===== src/rtl/tdes_pkg.sv =====
// Shared types and constants for the triple-DES pass sequencer.
// Includes the helpers that map a stage and mode onto the key and direction of that pass.
package tdes_pkg;

  typedef enum logic [2:0] {
    IDLE     = 3'd0,
    S1_START = 3'd1,
    S1_WAIT  = 3'd2,
    S2_START = 3'd3,
    S2_WAIT  = 3'd4,
    S3_START = 3'd5,
    S3_WAIT  = 3'd6
  } tdes_state_t;

  localparam logic ENCRYPT         = 1'b0;
  localparam logic DECRYPT         = 1'b1;
  localparam int   TIMEOUT_DEFAULT = 31;

  function automatic logic is_start(input tdes_state_t s);
    return (s == S1_START) || (s == S2_START) || (s == S3_START);
  endfunction

  function automatic logic [1:0] stage_of(input tdes_state_t s);
    logic [1:0] stage;
    case (s)
      S1_START, S1_WAIT: stage = 2'd1;
      S2_START, S2_WAIT: stage = 2'd2;
      S3_START, S3_WAIT: stage = 2'd3;
      default:           stage = 2'd0;
    endcase
    return stage;
  endfunction

  // E-D-E walks key1..key3; D-E-D walks them in reverse, middle pass always key2
  function automatic logic [63:0] pass_key(input logic [1:0] stage, input logic mode,
                                           input logic [63:0] k1, input logic [63:0] k2,
                                           input logic [63:0] k3);
    logic [63:0] key;
    case (stage)
      2'd1:    key = (mode == DECRYPT) ? k3 : k1;
      2'd2:    key = k2;
      2'd3:    key = (mode == DECRYPT) ? k1 : k3;
      default: key = 64'd0;
    endcase
    return key;
  endfunction

  function automatic logic pass_decrypt(input logic [1:0] stage, input logic mode);
    logic dec;
    case (stage)
      2'd1, 2'd3: dec = mode;
      2'd2:       dec = ~mode;
      default:    dec = 1'b0;
    endcase
    return dec;
  endfunction

endpackage


===== src/rtl/tdes_watchdog.sv =====
// Per-stage wait counter; expired flags the TIMEOUT-th consecutive counted cycle.
// Cleared by the sequencer while it sits in a START state.
module tdes_watchdog
  import tdes_pkg::*;
#(
  parameter int TIMEOUT = TIMEOUT_DEFAULT
) (
  input  logic clk,
  input  logic rst_n,
  input  logic clear,
  input  logic count,
  output logic expired
);

  localparam int CW = $clog2(TIMEOUT + 1);

  logic [CW-1:0] cnt;

  // wait-cycle counter
  always_ff @(posedge clk or negedge rst_n) begin
    if (!rst_n) begin
      cnt <= '0;
    end else if (clear) begin
      cnt <= '0;
    end else if (count) begin
      cnt <= cnt + CW'(1);
    end else begin
      cnt <= cnt;
    end
  end

  assign expired = count && (cnt == CW'(TIMEOUT - 1));

endmodule


===== src/rtl/tdes_sequencer.sv =====
// Triple-DES sequencer: drives one shared DES core through three chained passes
// (E-D-E or D-E-D) and holds the final block until the next accepted request.
module tdes_sequencer
  import tdes_pkg::*;
#(
  parameter int TIMEOUT = TIMEOUT_DEFAULT
) (
  input  logic        HCLK,
  input  logic        HRESET,
  input  logic        enable,
  input  logic        encryptionType,
  input  logic [63:0] data,
  input  logic [63:0] key1,
  input  logic [63:0] key2,
  input  logic [63:0] key3,
  input  logic        desDone,
  input  logic [63:0] desDataOut,
  output logic        desStart,
  output logic        desDecrypt,
  output logic [63:0] desKey,
  output logic [63:0] desDataIn,
  output logic        outputEnable,
  output logic [63:0] outputData,
  output logic        busy,
  output logic        error
);

  tdes_state_t state, next_state;
  logic        accept, load_work, finish, timeout;
  logic        wd_clear, wd_count, wd_expired;
  logic        cap_mode, op_mode;
  logic [63:0] cap_key1, cap_key2, cap_key3, op_key1, op_key2, op_key3;
  logic [63:0] work;

  tdes_watchdog #(.TIMEOUT(TIMEOUT)) u_watchdog (
    .clk     (HCLK),
    .rst_n   (HRESET),
    .clear   (wd_clear),
    .count   (wd_count),
    .expired (wd_expired)
  );

  // next-state and control decode
  always_comb begin
    next_state = state;
    accept     = 1'b0;
    load_work  = 1'b0;
    finish     = 1'b0;
    timeout    = 1'b0;
    wd_clear   = 1'b0;
    wd_count   = 1'b0;
    case (state)
      IDLE: begin
        wd_clear = 1'b1;
        if (enable) begin
          accept     = 1'b1;
          next_state = S1_START;
        end else begin
          next_state = IDLE;
        end
      end
      S1_START: begin wd_clear = 1'b1; next_state = S1_WAIT; end
      S2_START: begin wd_clear = 1'b1; next_state = S2_WAIT; end
      S3_START: begin wd_clear = 1'b1; next_state = S3_WAIT; end
      S1_WAIT, S2_WAIT: begin
        wd_count = 1'b1;
        if (desDone) begin
          load_work  = 1'b1;
          next_state = (state == S1_WAIT) ? S2_START : S3_START;
        end else if (wd_expired) begin
          timeout    = 1'b1;
          next_state = IDLE;
        end else begin
          next_state = state;
        end
      end
      S3_WAIT: begin
        wd_count = 1'b1;
        if (desDone) begin
          finish     = 1'b1;
          next_state = IDLE;
        end else if (wd_expired) begin
          timeout    = 1'b1;
          next_state = IDLE;
        end else begin
          next_state = S3_WAIT;
        end
      end
      default: next_state = IDLE;
    endcase
  end

  // operands as they will stand in the capture registers after this edge
  always_comb begin
    if (accept) begin
      op_mode = encryptionType;
      op_key1 = key1;
      op_key2 = key2;
      op_key3 = key3;
    end else begin
      op_mode = cap_mode;
      op_key1 = cap_key1;
      op_key2 = cap_key2;
      op_key3 = cap_key3;
    end
  end

  // state, capture, pass and result registers
  always_ff @(posedge HCLK or negedge HRESET) begin
    if (!HRESET) begin
      state        <= IDLE;
      cap_mode     <= ENCRYPT;
      cap_key1     <= 64'd0;
      cap_key2     <= 64'd0;
      cap_key3     <= 64'd0;
      work         <= 64'd0;
      desStart     <= 1'b0;
      desDecrypt   <= 1'b0;
      desKey       <= 64'd0;
      outputEnable <= 1'b0;
      outputData   <= 64'd0;
      busy         <= 1'b0;
      error        <= 1'b0;
    end else begin
      state    <= next_state;
      busy     <= (next_state != IDLE);
      desStart <= is_start(next_state);
      cap_mode <= op_mode;
      cap_key1 <= op_key1;
      cap_key2 <= op_key2;
      cap_key3 <= op_key3;
      // the work register carries the captured block into stage 1, then each pass result
      if (accept) begin
        work <= data;
      end else if (load_work) begin
        work <= desDataOut;
      end
      if (is_start(next_state)) begin
        desKey     <= pass_key(stage_of(next_state), op_mode, op_key1, op_key2, op_key3);
        desDecrypt <= pass_decrypt(stage_of(next_state), op_mode);
      end
      if (accept) begin
        outputEnable <= 1'b0;
        error        <= 1'b0;
      end else if (finish) begin
        outputEnable <= 1'b1;
        outputData   <= desDataOut;
      end else if (timeout) begin
        error <= 1'b1;
      end
    end
  end

  assign desDataIn = work;

endmodule

===== config.mk =====
export PLATFORM = asap7
export DESIGN_NAME = tdes_sequencer
export DESIGN_NICKNAME = d
export VERILOG_FILES = /design/src/rtl/tdes_pkg.sv /design/src/rtl/tdes_watchdog.sv /design/src/rtl/tdes_sequencer.sv
export SDC_FILE = /design/constraint.sdc
export NUM_CORES = 1
export LEC_CHECK = 0
export ABC_CLOCK_PERIOD_IN_PS = 340
export BUFFER_PORTS_ARGS = -buffer_cell BUFx2_ASAP7_75t_R
export CAP_MARGIN = 20
export CORE_MARGIN = 1
export CORE_UTILIZATION = 55
export CORNER = BC
export CTS_BUF_LIST = BUFx4_ASAP7_75t_R BUFx8_ASAP7_75t_R BUFx16f_ASAP7_75t_R
export DETAILED_ROUTE_END_ITERATION = 8
export PLACE_DENSITY = 0.8
export SLEW_MARGIN = 10
export SYNTH_ARGS = -nofsm -noshare
export SYNTH_HDL_FRONTEND = slang
export SYNTH_SLANG_ARGS = --single-unit

===== constraint.sdc =====
# times in ps, capacitances in fF
create_clock -name HCLK -period 340 [get_ports HCLK]
set_input_delay 102 -clock HCLK [delete_from_list [all_inputs] [get_ports HCLK]]
set_output_delay 102 -clock HCLK [all_outputs]
set_load 0.5 [all_outputs]

==> Word level (Yosys, flattened, before mapping) <==
Cells that the tools add are included.
{ "totals": {"register_bits": 398, "inputBits": 325} }
{ "op_classes": {"n_reduce_logical": 18, "eq_ne": 17, "n_addsub": 1, "n_mux": 36, "bitwise": 2} }
{ "ops": {"columns": ["operator", "count"], "rows": [
  ["64-bit two-way mux", 7],
  ["64-bit one-hot mux with 3 select lines", 1],
  ["3-bit equality test (second input constant)", 6],
  ["3-bit one-hot mux with 6 select lines", 1],
  ["1-bit two-way mux", 17],
  ["3-bit two-way mux", 5],
  ["3-bit by 2-bit equality test with 1-bit output (second input constant)", 4],
  ["5-bit two-way mux", 2],
  ["2-bit OR reduction", 5],
  ["2-bit nonzero test", 4],
  ["3-bit by 1-bit equality test with 1-bit output (second input constant)", 2],
  ["2-bit one-hot mux with 3 select lines", 1],
  ["5-bit by 1-bit adder with 5-bit output (second input constant)", 1],
  ["5-bit equality test (second input constant)", 1],
  ["2-bit equality test (second input constant)", 2],
  ["2-bit AND reduction", 2],
  ["4-bit OR reduction", 1],
  ["3-bit logical NOT", 1],
  ["3-bit nonzero test", 1],
  ["3-bit OR reduction", 1],
  ["2-bit by 1-bit equality test with 1-bit output (second input constant)", 1],
  ["1-bit logical OR", 2],
  ["2-bit two-way mux", 1],
  ["2-bit inequality test (second input constant)", 1],
  ["other kinds (3)", 4]
]} }

==> Logic depth before layout (Yosys ltp) <==
Gate-level depths: netlist of the first run.
{ "depth": {"depth_word": 14, "ltp_mapped": 10, "mapped_depth_nobuf": 6} }

==> Cells and area by module <==
Synthesis of the first run repeated with hierarchy kept, for this count alone.
{ "hier_totals": {"cells_unflattened": 1614, "area_unflattened_um2": 260.399} }
{ "modules_own_cells": {"columns": ["mod", "area_each_um2", "instances", "cells_each"], "rows": [
  ["tdes_sequencer", 256.564, 1, 1589],
  ["tdes_watchdog", 3.835, 1, 25]
]} }

==> Worst setup path before layout of the first run <==
No wires, ideal clock.
{ "synth_timing": {"path_type": "input port to flip-flop", "start": "input port desDone", "end": "register desKey[4]", "required_time_ps": 325.3, "t_arrival_ps": 257.5, "setup_time_ps": 14.7, "path_buffers": 2, "path_stages": 8, "path_slack_ps": 67.9, "cell_sequence": "AND2x2 NAND2x1 AND2x4 AO33x2 BUFx6f BUFx4f AO221x1 OA21x2"} }
{ "synth_between": {"elab_chain_cells": 8, "word_cells_on_any_way": 20, "classes_between": "eq/ne (9); mux (6); reduce/logical (5)"} }
{ "synth_rtl": {"columns": ["element", "line_no", "text"], "rows": [
  ["start: declaration", "tdes_sequencer.sv:16", "input logic desDone,"],
  ["3-bit two-way mux, on equally long branches", "tdes_sequencer.sv:79, tdes_sequencer.sv:67", null],
  ["3-bit one-hot mux with 6 select lines (*)", "tdes_sequencer.sv:52", "case (state)"],
  ["3-bit equality test, or another cell as far along", "tdes_pkg.sv:20, tdes_pkg.sv:25", null],
  ["2-bit OR reduction", "tdes_pkg.sv:25", "case (s)"],
  ["2-bit one-hot mux with 3 select lines", "tdes_pkg.sv:25", null],
  ["2-bit two-way mux", "tdes_sequencer.sv:138", "if (is_start(next_state)) begin"],
  ["2-bit equality test or 2-bit by 1-bit equality test with 1-bit output (tied branches)", "tdes_pkg.sv:39", "case (stage)"],
  ["64-bit one-hot mux with 3 select lines", "tdes_pkg.sv:39", null],
  ["end signal: assignment", "tdes_sequencer.sv:139", "desKey <= pass_key(stage_of(next_state), op_mode, op_key1, op_key2, op_key3);"],
  ["end: declaration", "tdes_sequencer.sv:20", "output logic [63:0] desKey,"]
]} }
Every way passes the cells marked *; elsewhere a longest branch is shown, timed or not. The select of a mux whose other input is x is not followed.
A chain may end at the register's enable or synchronous reset.

==> Worst setup path in the final report of the first run <==
{ "layout_timing": {"start": "register state[2]", "end": "register desKey[27]"} }
{ "layout_between": {"word_cells_on_any_way": 41, "classes_between": "eq/ne (15); mux (17); reduce/logical (9)"} }
{ "layout_lines": {"columns": ["element", "line_no", "text"], "rows": [
  ["start: declaration", "tdes_sequencer.sv:28", "tdes_state_t state, next_state;"],
  ["start signal: assignment", "tdes_sequencer.sv:125", "state <= next_state;"],
  ["3-bit logical NOT", "tdes_sequencer.sv:52", null],
  ["1-bit two-way mux", "tdes_sequencer.sv:52", null],
  ["64-bit two-way mux", "tdes_sequencer.sv:95", "if (accept) begin"],
  ["named net op_key2[27]", "tdes_sequencer.sv:32", "logic [63:0] cap_key1, cap_key2, cap_key3, op_key1, op_key2, op_key3;"],
  ["64-bit one-hot mux with 3 select lines", "tdes_pkg.sv:39", null]
]} }
The timed path passes the listed nets, and every way through them passes these cells. The select of a mux whose other input is x is not followed.

==> results of run 1 <==
## synth_stat cells, types with 3 or more instances
master       count
OR2x2            9
OR4x1            3
AO32x1          58
OA21x2         308
BUFx4f           6
AOI22x1          7
AO21x1         333
NAND2x1        258
BUFx3           20
AND3x1          71
INVx1          277
AO221x1         57
DFFASRHQNx1    397
OR3x1            6
XNOR2x2          3
BUFx2          198
NOR2x1          11
AND2x2         255
AOI211x1       128
OA211x2         73
OAI22x1          3
## report_power, final
part / switching [mW] / total (mW) / internal, mW
sequential: 0.567 / 3.67 / 3.10
combinational: 3.01 / 6.44 / 3.43
clock: 0.651 / 1.30 / 0.654
total: 4.23 / 11.4 / 7.18
## kinds of logic after synthesis
kind of cell	count (synthesis)	share of synthesized area, %
xor gates and xnor gates	4	0.187
buffers and inverters	505	8.57
DFF	397	43.8
AOI/OAI and AO/OA	973	31.7
other	1	0.0127
and+or+nand+nor	617	15.8
## sequential cells by signal (all words and copies together) (netlist names)
name,cells
desKey,64
busy,1
state,2
outputEnable,1
desDataIn,64
u_watchdog.cnt,5
cap_mode,1
outputData,64
desStart,1
desDecrypt,1
error,1
cap_key1,64
cap_key3,64
cap_key2,64
## metal layers
metal  up-vias  GRT usage, %  part of all wire (%)
M1        9735             -                     -
M4         371          5.43                    16
M2       15060          34.0                    31
M6           0             0                  0.13
M5           4          3.67                   4.3
M3        2479          28.7                    48
M7           -             0                     0
## stage by stage
stage	utilization [%]	power, mW	cells
final	65.8	11.4	3509
after global routing	65.8	11.8	3509
after CTS	65.8	11.4	3509
after detailed placement	64.4	10.1	3468
after global placement	64.4	9.95	3468
after floorplan	-	8.83	2893
## area by class of cell
type                    count  area share, %
multi-input cells        1594           40.1
flip-flops and latches    397           36.9
repair buffers            617           12.2
tie cells                 397           4.26
inverters                 279           3.02
clock buffers              29           1.89
well taps                 184           1.32
clock inverters            12          0.290
## worst max-delay path: stages (launching register included)
cell and delay [ps]:
DFFASRHQNx1 69, INVx1 22, OR4x2 44, BUFx6f 23
BUFx6f 23, BUFx6f 31, OA21x2 21, AO221x1 20
OA21x2 13
## how the worst max path moves through the flow
stage	startpoint	to	slack, ps	cells after the start
after global placement	enable	desKey[27]$_DFFE_PN0P_	28	9
after floorplan	desDone	desKey[4]$_DFFE_PN0P_	68	8
after detailed placement	enable	desKey[27]$_DFFE_PN0P_	28	9
after CTS	state[2]$_DFF_PN0_	desKey[27]$_DFFE_PN0P_	65	8
after global routing	state[2]$_DFF_PN0_	desKey[27]$_DFFE_PN0P_	41	8
final	state[2]$_DFF_PN0_	desKey[27]$_DFFE_PN0P_	45	8
==> impl_metrics.tcl, run 1 <==
set metrics [dict create \
    status "complete, no violations" \
    yosysTopAreaCellShare_pct 43.8 \
    core-area_sq_um 620 \
    cp_max_fo 38 \
    drive_above_1_share_pct 39.6 \
    synthArstFlopShare_pct 100 \
    p_leak_nw 201 \
    cts-resized-gates 0 \
    rr_endpoint "desKey[27]$_DFFE_PN0P_" \
    cts_root_buf "BUFx8" \
    period_share_pct 86.8 \
    worstPathArrival_ps 361 \
    setup_slack_ps 44.8 \
    reg2reg_depth 8 \
    grt-ovfl-total 0 \
    grt_usage_pct 14.5 \
    vias 27649 \
    hold_slack_ps 37.3 \
    drt.antenna.violating_nets 0 \
    hold_class "in -> async" \
    final-setup-viol-count 0 \
    start_kind "register" \
    io_pins 522 \
    drc_errors 0 \
    routedWlPerCell_um 2.60 \
    synth_area_leader_cell "DFFASRHQNx1" \
    nNetsFinal 3634 \
    place_congestion 0.595 \
    ys_ff_latch 397 \
    yosys_warnings 1 \
    endpoint_kind "register" \
    r2r_start "state[2]$_DFF_PN0_" \
    finalHoldViolations 0 \
    synth-seq-area-share_pct 43.8 \
    die_w_um 27.0 \
    final_cell_area_sq_um 408 \
    dp_hpwl_mm 6.52 \
    area_growth_pct 18.8 \
    grt_pass1_vias 24846 \
    m3_length_mm 4.35 \
    synth.area.top_cells "DFFASRHQNx1 (44%), OA21x2 (9.2%), AO21x1 (8.5%), NAND2x1 (6.6%), AOI211x1 (6.5%)" \
    routedLengthm2_mm 2.87 \
    cts_setup_buffers 0 \
    required_ps 406 \
    path_clk_slew_ps 14 \
    rows 92 \
    chipHeight_um 27.0 \
    final-seq-area_sq_um 150 \
    ctsHoldBuffers 0 \
    cts_made_buffers 23 \
    period_minus_slack_ps 295 \
    grt_max_degree 123 \
    multi_input_comb_area_sq_um 164 \
    h-tree-depth 1 \
    p_per_area_nw_per_um2 28000 \
    routed_via_density 7.88 \
    grt_pass1_wl_mm 13.8 \
    slew_violations 0 \
    syn_inst 2497 \
    m4RoutedLength_mm 1.49 \
    drt-pass1-iter-count 5 \
    syn_avg_cell_area_sq_um 0.138 \
    antenna_cells 0 \
    drt_wl_total_mm 9.12 \
    initial_core_util_pct 55.4 \
    final_cell_mix "BUFx2 (520), DFFASRHQNx1 (397), TIEHIx1 (397), AO21x1 (333), OA21x2 (308)" \
    tightest_slew_ps 236 \
    fmax_mhz 3390 \
    cts_tree "built" \
    netlist_area_sq_um 344 \
    relSlewSlack_pct 26.3 \
    dieArea_sq_um 729 \
    fin_setup_tns_ps 0 \
    final_common_cell "BUFx2" \
    regToRegSetupSlack_ps 45 \
    rsz0062_at_grt "false" \
    irDropWorstVdd_uv 10100 \
    ys_types 34 \
    drt_iter0_markers 799 \
    clock_latency_ps 72 \
    fillers 3111 \
    pre_cts_ws_ps 28.4 \
    fin_worst_skew_ps 8.23 \
    port_buffers 521 \
    placed_area_sq_um 399 \
    clock_sinks 397 \
    crit_type "reg -> reg" \
    maxCapViolations 0 \
    ys.flop_type "DFFASRHQNx1" \
    clockBufferDepth 3 \
]
Note: power is estimated with default switching activity, not from simulation.
==> run 2, diff against run 1 <==
- BUFFER_PORTS_ARGS: -buffer_cell BUFx2_ASAP7_75t_R -> default
- CTS_CLUSTER_DIAMETER: default -> 5
- DONT_BUFFER_PORTS: default -> 1
- PLACE_DENSITY: 0.8 -> 0.73
==> run 2 against run 1 <==
Net effect: first-iteration DRC count grew 12%; critical path type unchanged; global-route usage decreased by 0.85 points; clock skew fell by 1.7 ps; critical endpoint is now desKey[60]$_DFFE_PN0P_; largest power group unchanged; register-to-register slack lost 31 ps; utilization fell by 3.6 points; clock power is 120% higher; sequential power is essentially flat; cell area decreased by 5.4%; sequential share of layout area rose by 2.1 points; die area unchanged; power up 8.3%.
==> impl_metrics.tcl, run 2 (synthesis results as in run 1) <==
set metrics [dict create \
    cts_tree "built" \
    crit_type "reg -> reg" \
    drive_above_1_share_pct 29.6 \
    required_ps 394 \
    cp_slowest_cell "DFFASRHQNx1" \
    rsz0062_at_grt "false" \
    cts_setup_buffers 0 \
    startpoint "cap_mode$_DFF_PN0_" \
    maxCapViolations 0 \
    reg2reg_depth 8 \
    final-setup-viol-count 0 \
    drt.antenna.violating_nets 0 \
    antenna_cells 0 \
    grt_max_degree 152 \
    final_cell_area_sq_um 386 \
    port_buffers 0 \
    grt_usage_pct 13.7 \
    final_cell_count_no_fill 3036 \
    cts-resized-gates 0 \
    placed_area_sq_um 358 \
    h-tree-depth 3 \
    io_pins 522 \
    p_leak_nw 192 \
    fmax_mhz 3060 \
    hold_class "in -> async" \
    tightest_slew_ps 236 \
    r2r_start "cap_mode$_DFF_PN0_" \
    start_kind "register" \
    cts_root_buf "BUFx8" \
    final_cell_mix "DFFASRHQNx1 (397), TIEHIx1 (397), AO21x1 (333), OA21x2 (308), INVx1 (275)" \
    path_clk_slew_ps 9 \
    period_minus_slack_ps 326 \
    cpLargestDelayFamily "compound AO/OA/AOI/OAI gates" \
    grt_pass1_vias 21952 \
    core-area_sq_um 620 \
    grt-ovfl-total 0 \
    fin_setup_tns_ps 0 \
    clock_sinks 397 \
    relSlewSlack_pct 26.1 \
    worst-path-buf-inv 2 \
    irDropWorstVdd_uv 9990 \
    dieArea_sq_um 729 \
    endpoint_kind "register" \
    cts_made_buffers 66 \
    worstPathArrival_ps 381 \
    drc_errors 0 \
    p_per_area_nw_per_um2 32000 \
    drt-pass1-iter-count 6 \
    initial_core_util_pct 55.4 \
    max_stage_delay_ps 52 \
    status "complete, no violations" \
    clockBufferDepth 3 \
    regToRegSetupSlack_ps 14 \
    dp_hpwl_mm 5.80 \
    slew_violations 0 \
    nNetsFinal 3128 \
    routedWlPerCell_um 2.82 \
    rows 92 \
    period_share_pct 96.0 \
    vias 24883 \
    finalHoldViolations 0 \
    dp.cells 2915 \
    die_w_um 27.0 \
    rr_endpoint "desKey[60]$_DFFE_PN0P_" \
    ctsHoldBuffers 0 \
    routed_via_density 8.20 \
    grt_pass1_wl_mm 12.8 \
    multi_input_comb_area_sq_um 164 \
    fillers 3061 \
    clock_latency_ps 74 \
    drt_wl_total_mm 8.56 \
    drt_iter0_markers 896 \
    place_congestion 0.589 \
    chipHeight_um 27.0 \
    area_growth_pct 12.3 \
    final-seq-area_sq_um 150 \
    cp_max_fo 76 \
    cp.depth 8 \
    fin_worst_skew_ps 6.56 \
    path_cells "BUFx6f -> BUFx16f -> AND2x2 -> AOI211x1 -> AO21x1 -> AO32x1 -> AO221x1 -> OA21x2" \
    endpoint "desKey[60]$_DFFE_PN0P_" \
]
[run 2: worst min-delay path by stage]
stage | from | to | slack, ps | cells past startpoint
2_1_floorplan | desKey[10]$_DFFE_PN0P_ | desKey[10]$_DFFE_PN0P_ | 37 | 1
3_3_place_gp | desKey[10]$_DFFE_PN0P_ | desKey[10]$_DFFE_PN0P_ | 38 | 1
3_5_place_dp | desKey[37]$_DFFE_PN0P_ | desKey[37]$_DFFE_PN0P_ | 39 | 1
4_1_cts | HRESET | desDataIn[44]$_DFFE_PN0P_ | 11 | 0
5_1_grt | HRESET | outputData[44]$_DFFE_PN0P_ | 10 | 0
6_report | HRESET | outputData[44]$_DFFE_PN0P_ | 15 | 0
[run 2: worst reg2reg max path, delay by kind of cell (launching register included)]
| family | cells | stage delay [ps] |
|---|---|---|
| simple gates | 1 | 95 |
| compound gates | 5 | 77 |
| flops | 1 | 52 |
| buf+inv | 2 | 87 |
[run 2: through the flow]
stage	utilization, %	power [mW]	worst slack, ps	hold WS, ps
4_1_cts	62.0	12.3	40.2	11.3
3_3_place_gp	57.7	9.30	36.5	38.3
3_5_place_dp	57.7	9.39	29.9	38.6
5_1_grt	62.3	12.7	9.72	9.78
2_1_floorplan	-	8.83	67.9	37.3
6_report	62.3	12.4	13.7	15.3
[run 2: final cells by class]
class                      instances  area share [%]
tap                              184            1.39
multi-input combinational       1594            42.4
inverter                         279            3.19
sequential                       397            39.0
clock inverter                    38            1.12
clock buffer                      79            5.85
timing repair buffer              68            2.54
tie                              397            4.50
[run 2: power breakdown]
| group | total, mW | internal (mW) | switching (mW) |
|---|---|---|---|
| registers | 3.68 | 3.12 | 0.560 |
| logic | 5.77 | 2.98 | 2.79 |
| clock network | 2.91 | 1.91 | 0.996 |
[run 2: layer usage]
layer	track usage (%)	vias to the layer above	wire length, um
M4	7.86	429	1530
M2	30.4	13544	2700
M6	0	0	0
M3	24.6	2154	3760
M5	5.48	0	580
M7	0	-	0
M1	-	8756	-
==> run 3, diff against run 2 <==
- CORE_UTILIZATION: 55 -> 50
- PLACE_DENSITY: 0.73 -> 0.68
==> run 3 against run 2 <==
Net effect: the run now ends with max-slew violations unresolved; first-iteration DRC count down 28%; count of clock-buffer cells in the layout grew 7; highest routed layer is now M6; utilization down 4.6 points; clock skew up 1.0 ps; critical path type unchanged; power is 2.5% higher; sequential share of layout area decreased by 0.49 points; combinational power barely moved; via count barely moved.
==> impl_metrics.tcl, run 3 (synthesis results as in run 1) <==
set metrics [dict create \
    status "finished, violations left" \
    violations "max-slew violations" \
    dp.cells 2969 \
    cts_made_buffers 73 \
    cts_setup_buffers 0 \
    hold_slack_ps 8.24 \
    grt_max_degree 146 \
    dieArea_sq_um 796 \
    relSlewSlack_pct -0.866 \
    p_clk_share_pct 25.3 \
    endpoint_kind "register" \
    drive_above_1_share_pct 29.9 \
    drt.antenna.violating_nets 0 \
    area_growth_pct 13.8 \
    rows 96 \
    final_cell_count_no_fill 3106 \
    grt_usage_pct 12.8 \
    pre_cts_ws_ps 40.6 \
    antenna_cells 0 \
    p_comb_share_pct 45.6 \
    drt_wl_total_mm 8.81 \
    io_pins 522 \
    h-tree-depth 3 \
    routedWlPerCell_um 2.84 \
    nNetsFinal 3130 \
    rr_endpoint "desKey[39]$_DFFE_PN0P_" \
    ctsHoldBuffers 0 \
    p_per_area_nw_per_um2 32400 \
    drt_iter0_markers 649 \
    reg2reg_depth 8 \
    core-area_sq_um 677 \
    routed_via_density 8.01 \
    irDropWorstVdd_uv 10600 \
    fin_worst_skew_ps 7.59 \
    port_buffers 0 \
    rsz0062_at_grt "false" \
    drt-pass1-iter-count 6 \
    grt_pass1_vias 22007 \
    pwr-share-seq_pct 29.1 \
    vias 24867 \
    fillers 3397 \
    start_kind "register" \
    clock_sinks 397 \
    final-setup-viol-count 0 \
    maxCapViolations 0 \
    path_clk_slew_ps 9 \
    crit_type "reg -> reg" \
    dp_hpwl_mm 5.91 \
    grt_pass1_wl_mm 13.0 \
    place_congestion 0.574 \
    worstPathArrival_ps 395 \
    finalHoldViolations 0 \
    initial_core_util_pct 50.7 \
    grt-ovfl-total 0 \
    p_int_mw 8.20 \
    fmax_mhz 2950 \
    period_minus_slack_ps 339 \
    drc_errors 0 \
    r2r_start "state[2]$_DFF_PN0_" \
    cts_tree "built" \
    fin_setup_tns_ps 0 \
    p_switching_mw 4.48 \
    clock_latency_ps 76 \
    tightest_slew_ps 323 \
    cp_max_fo 61 \
    final_cell_mix "DFFASRHQNx1 (397), TIEHIx1 (397), AO21x1 (333), OA21x2 (308), INVx1 (275)" \
    hold_class "in -> async" \
    cts_root_buf "BUFx8" \
    chipHeight_um 28.2 \
    cts-resized-gates 0 \
    required_ps 396 \
    p_leak_nw 194 \
    setup_slack_ps 0.818 \
    regToRegSetupSlack_ps 0.8 \
    clockBufferDepth 3 \
    slew_violations 9 \
    switching_share_pct 35.3 \
    period_share_pct 99.8 \
    die_w_um 28.2 \
]
==> run 3: changes by cell type in the layout (fill, tap and decap cells not counted), moves of 2 or more <==
cell	delta
BUFx24	+2
CKINVDCx16	+2
CKINVDCx20	+2
INVx2	+4
BUFx4	+4
INVx4	+4
INVx8	+3
INVx3	-3
CKINVDCx5p33	+2
BUFx3	-3
==> run 3: metal layers <==
layer  wire length, um  global-route usage [%]
M3                3880                    23.1
M5                 587                    5.32
M2                2810                    27.8
M4                1530                    7.70
M6                   6                       0
M7                   0                       0
==> run 3: metrics by stage <==
stage / total power [mW] / instance area (sq um) / utilization [%]
final: 12.7 / 391 / 57.7
after floorplan: 8.83 / 361 / -
after global placement: 9.34 / 359 / 53.0
after CTS: 12.7 / 390 / 57.6
after detailed placement: 9.43 / 359 / 53.0
after global routing: 13.1 / 391 / 57.7
==> run 3: power by group through the flow <==
stage / combinational, mW / clock (mW) / sequential, mW
after detailed placement: 5.72 / 0 / 3.71
after floorplan: 5.22 / 0 / 3.61
after CTS: 5.75 / 3.23 / 3.68
after global placement: 5.65 / 0 / 3.69
after global routing: 6.03 / 3.31 / 3.73
final: 5.78 / 3.21 / 3.68
==> run 3: worst max path at each step <==
stage | startpoint | endpoint | slack (ps) | cells past startpoint
after floorplan | desDone | desKey[4]$_DFFE_PN0P_ | 68 | 8
after global placement | encryptionType | desKey[56]$_DFFE_PN0P_ | 41 | 7
after detailed placement | enable | desKey[9]$_DFFE_PN0P_ | 41 | 8
after CTS | state[2]$_DFF_PN0_ | desKey[9]$_DFFE_PN0P_ | 51 | 8
after global routing | state[2]$_DFF_PN0_ | desKey[16]$_DFFE_PN0P_ | 23 | 7
final | state[2]$_DFF_PN0_ | desKey[39]$_DFFE_PN0P_ | 0.8 | 8
==> run 3: layout make-up <==
class	instances	area (sq um)	area share [%]
multi-input cells	1594	164	41.9
well taps	241	7.03	1.80
tie cells	397	17.4	4.44
flip-flops and latches	397	150	38.5
inverters	279	12.3	3.15
repair buffers	63	9.30	2.38
clock buffers	86	23.9	6.13
clock inverters	49	6.69	1.71
==> run 3: critical path, cell delays in order (launching register included) <==
cell and delay, ps:
DFFASRHQNx1 68, INVx1 23, OR4x2 40, BUFx6f 20, BUFx6f 22, NAND2x1 28, OA21x2 20, AO221x1 18
OA21x2 16
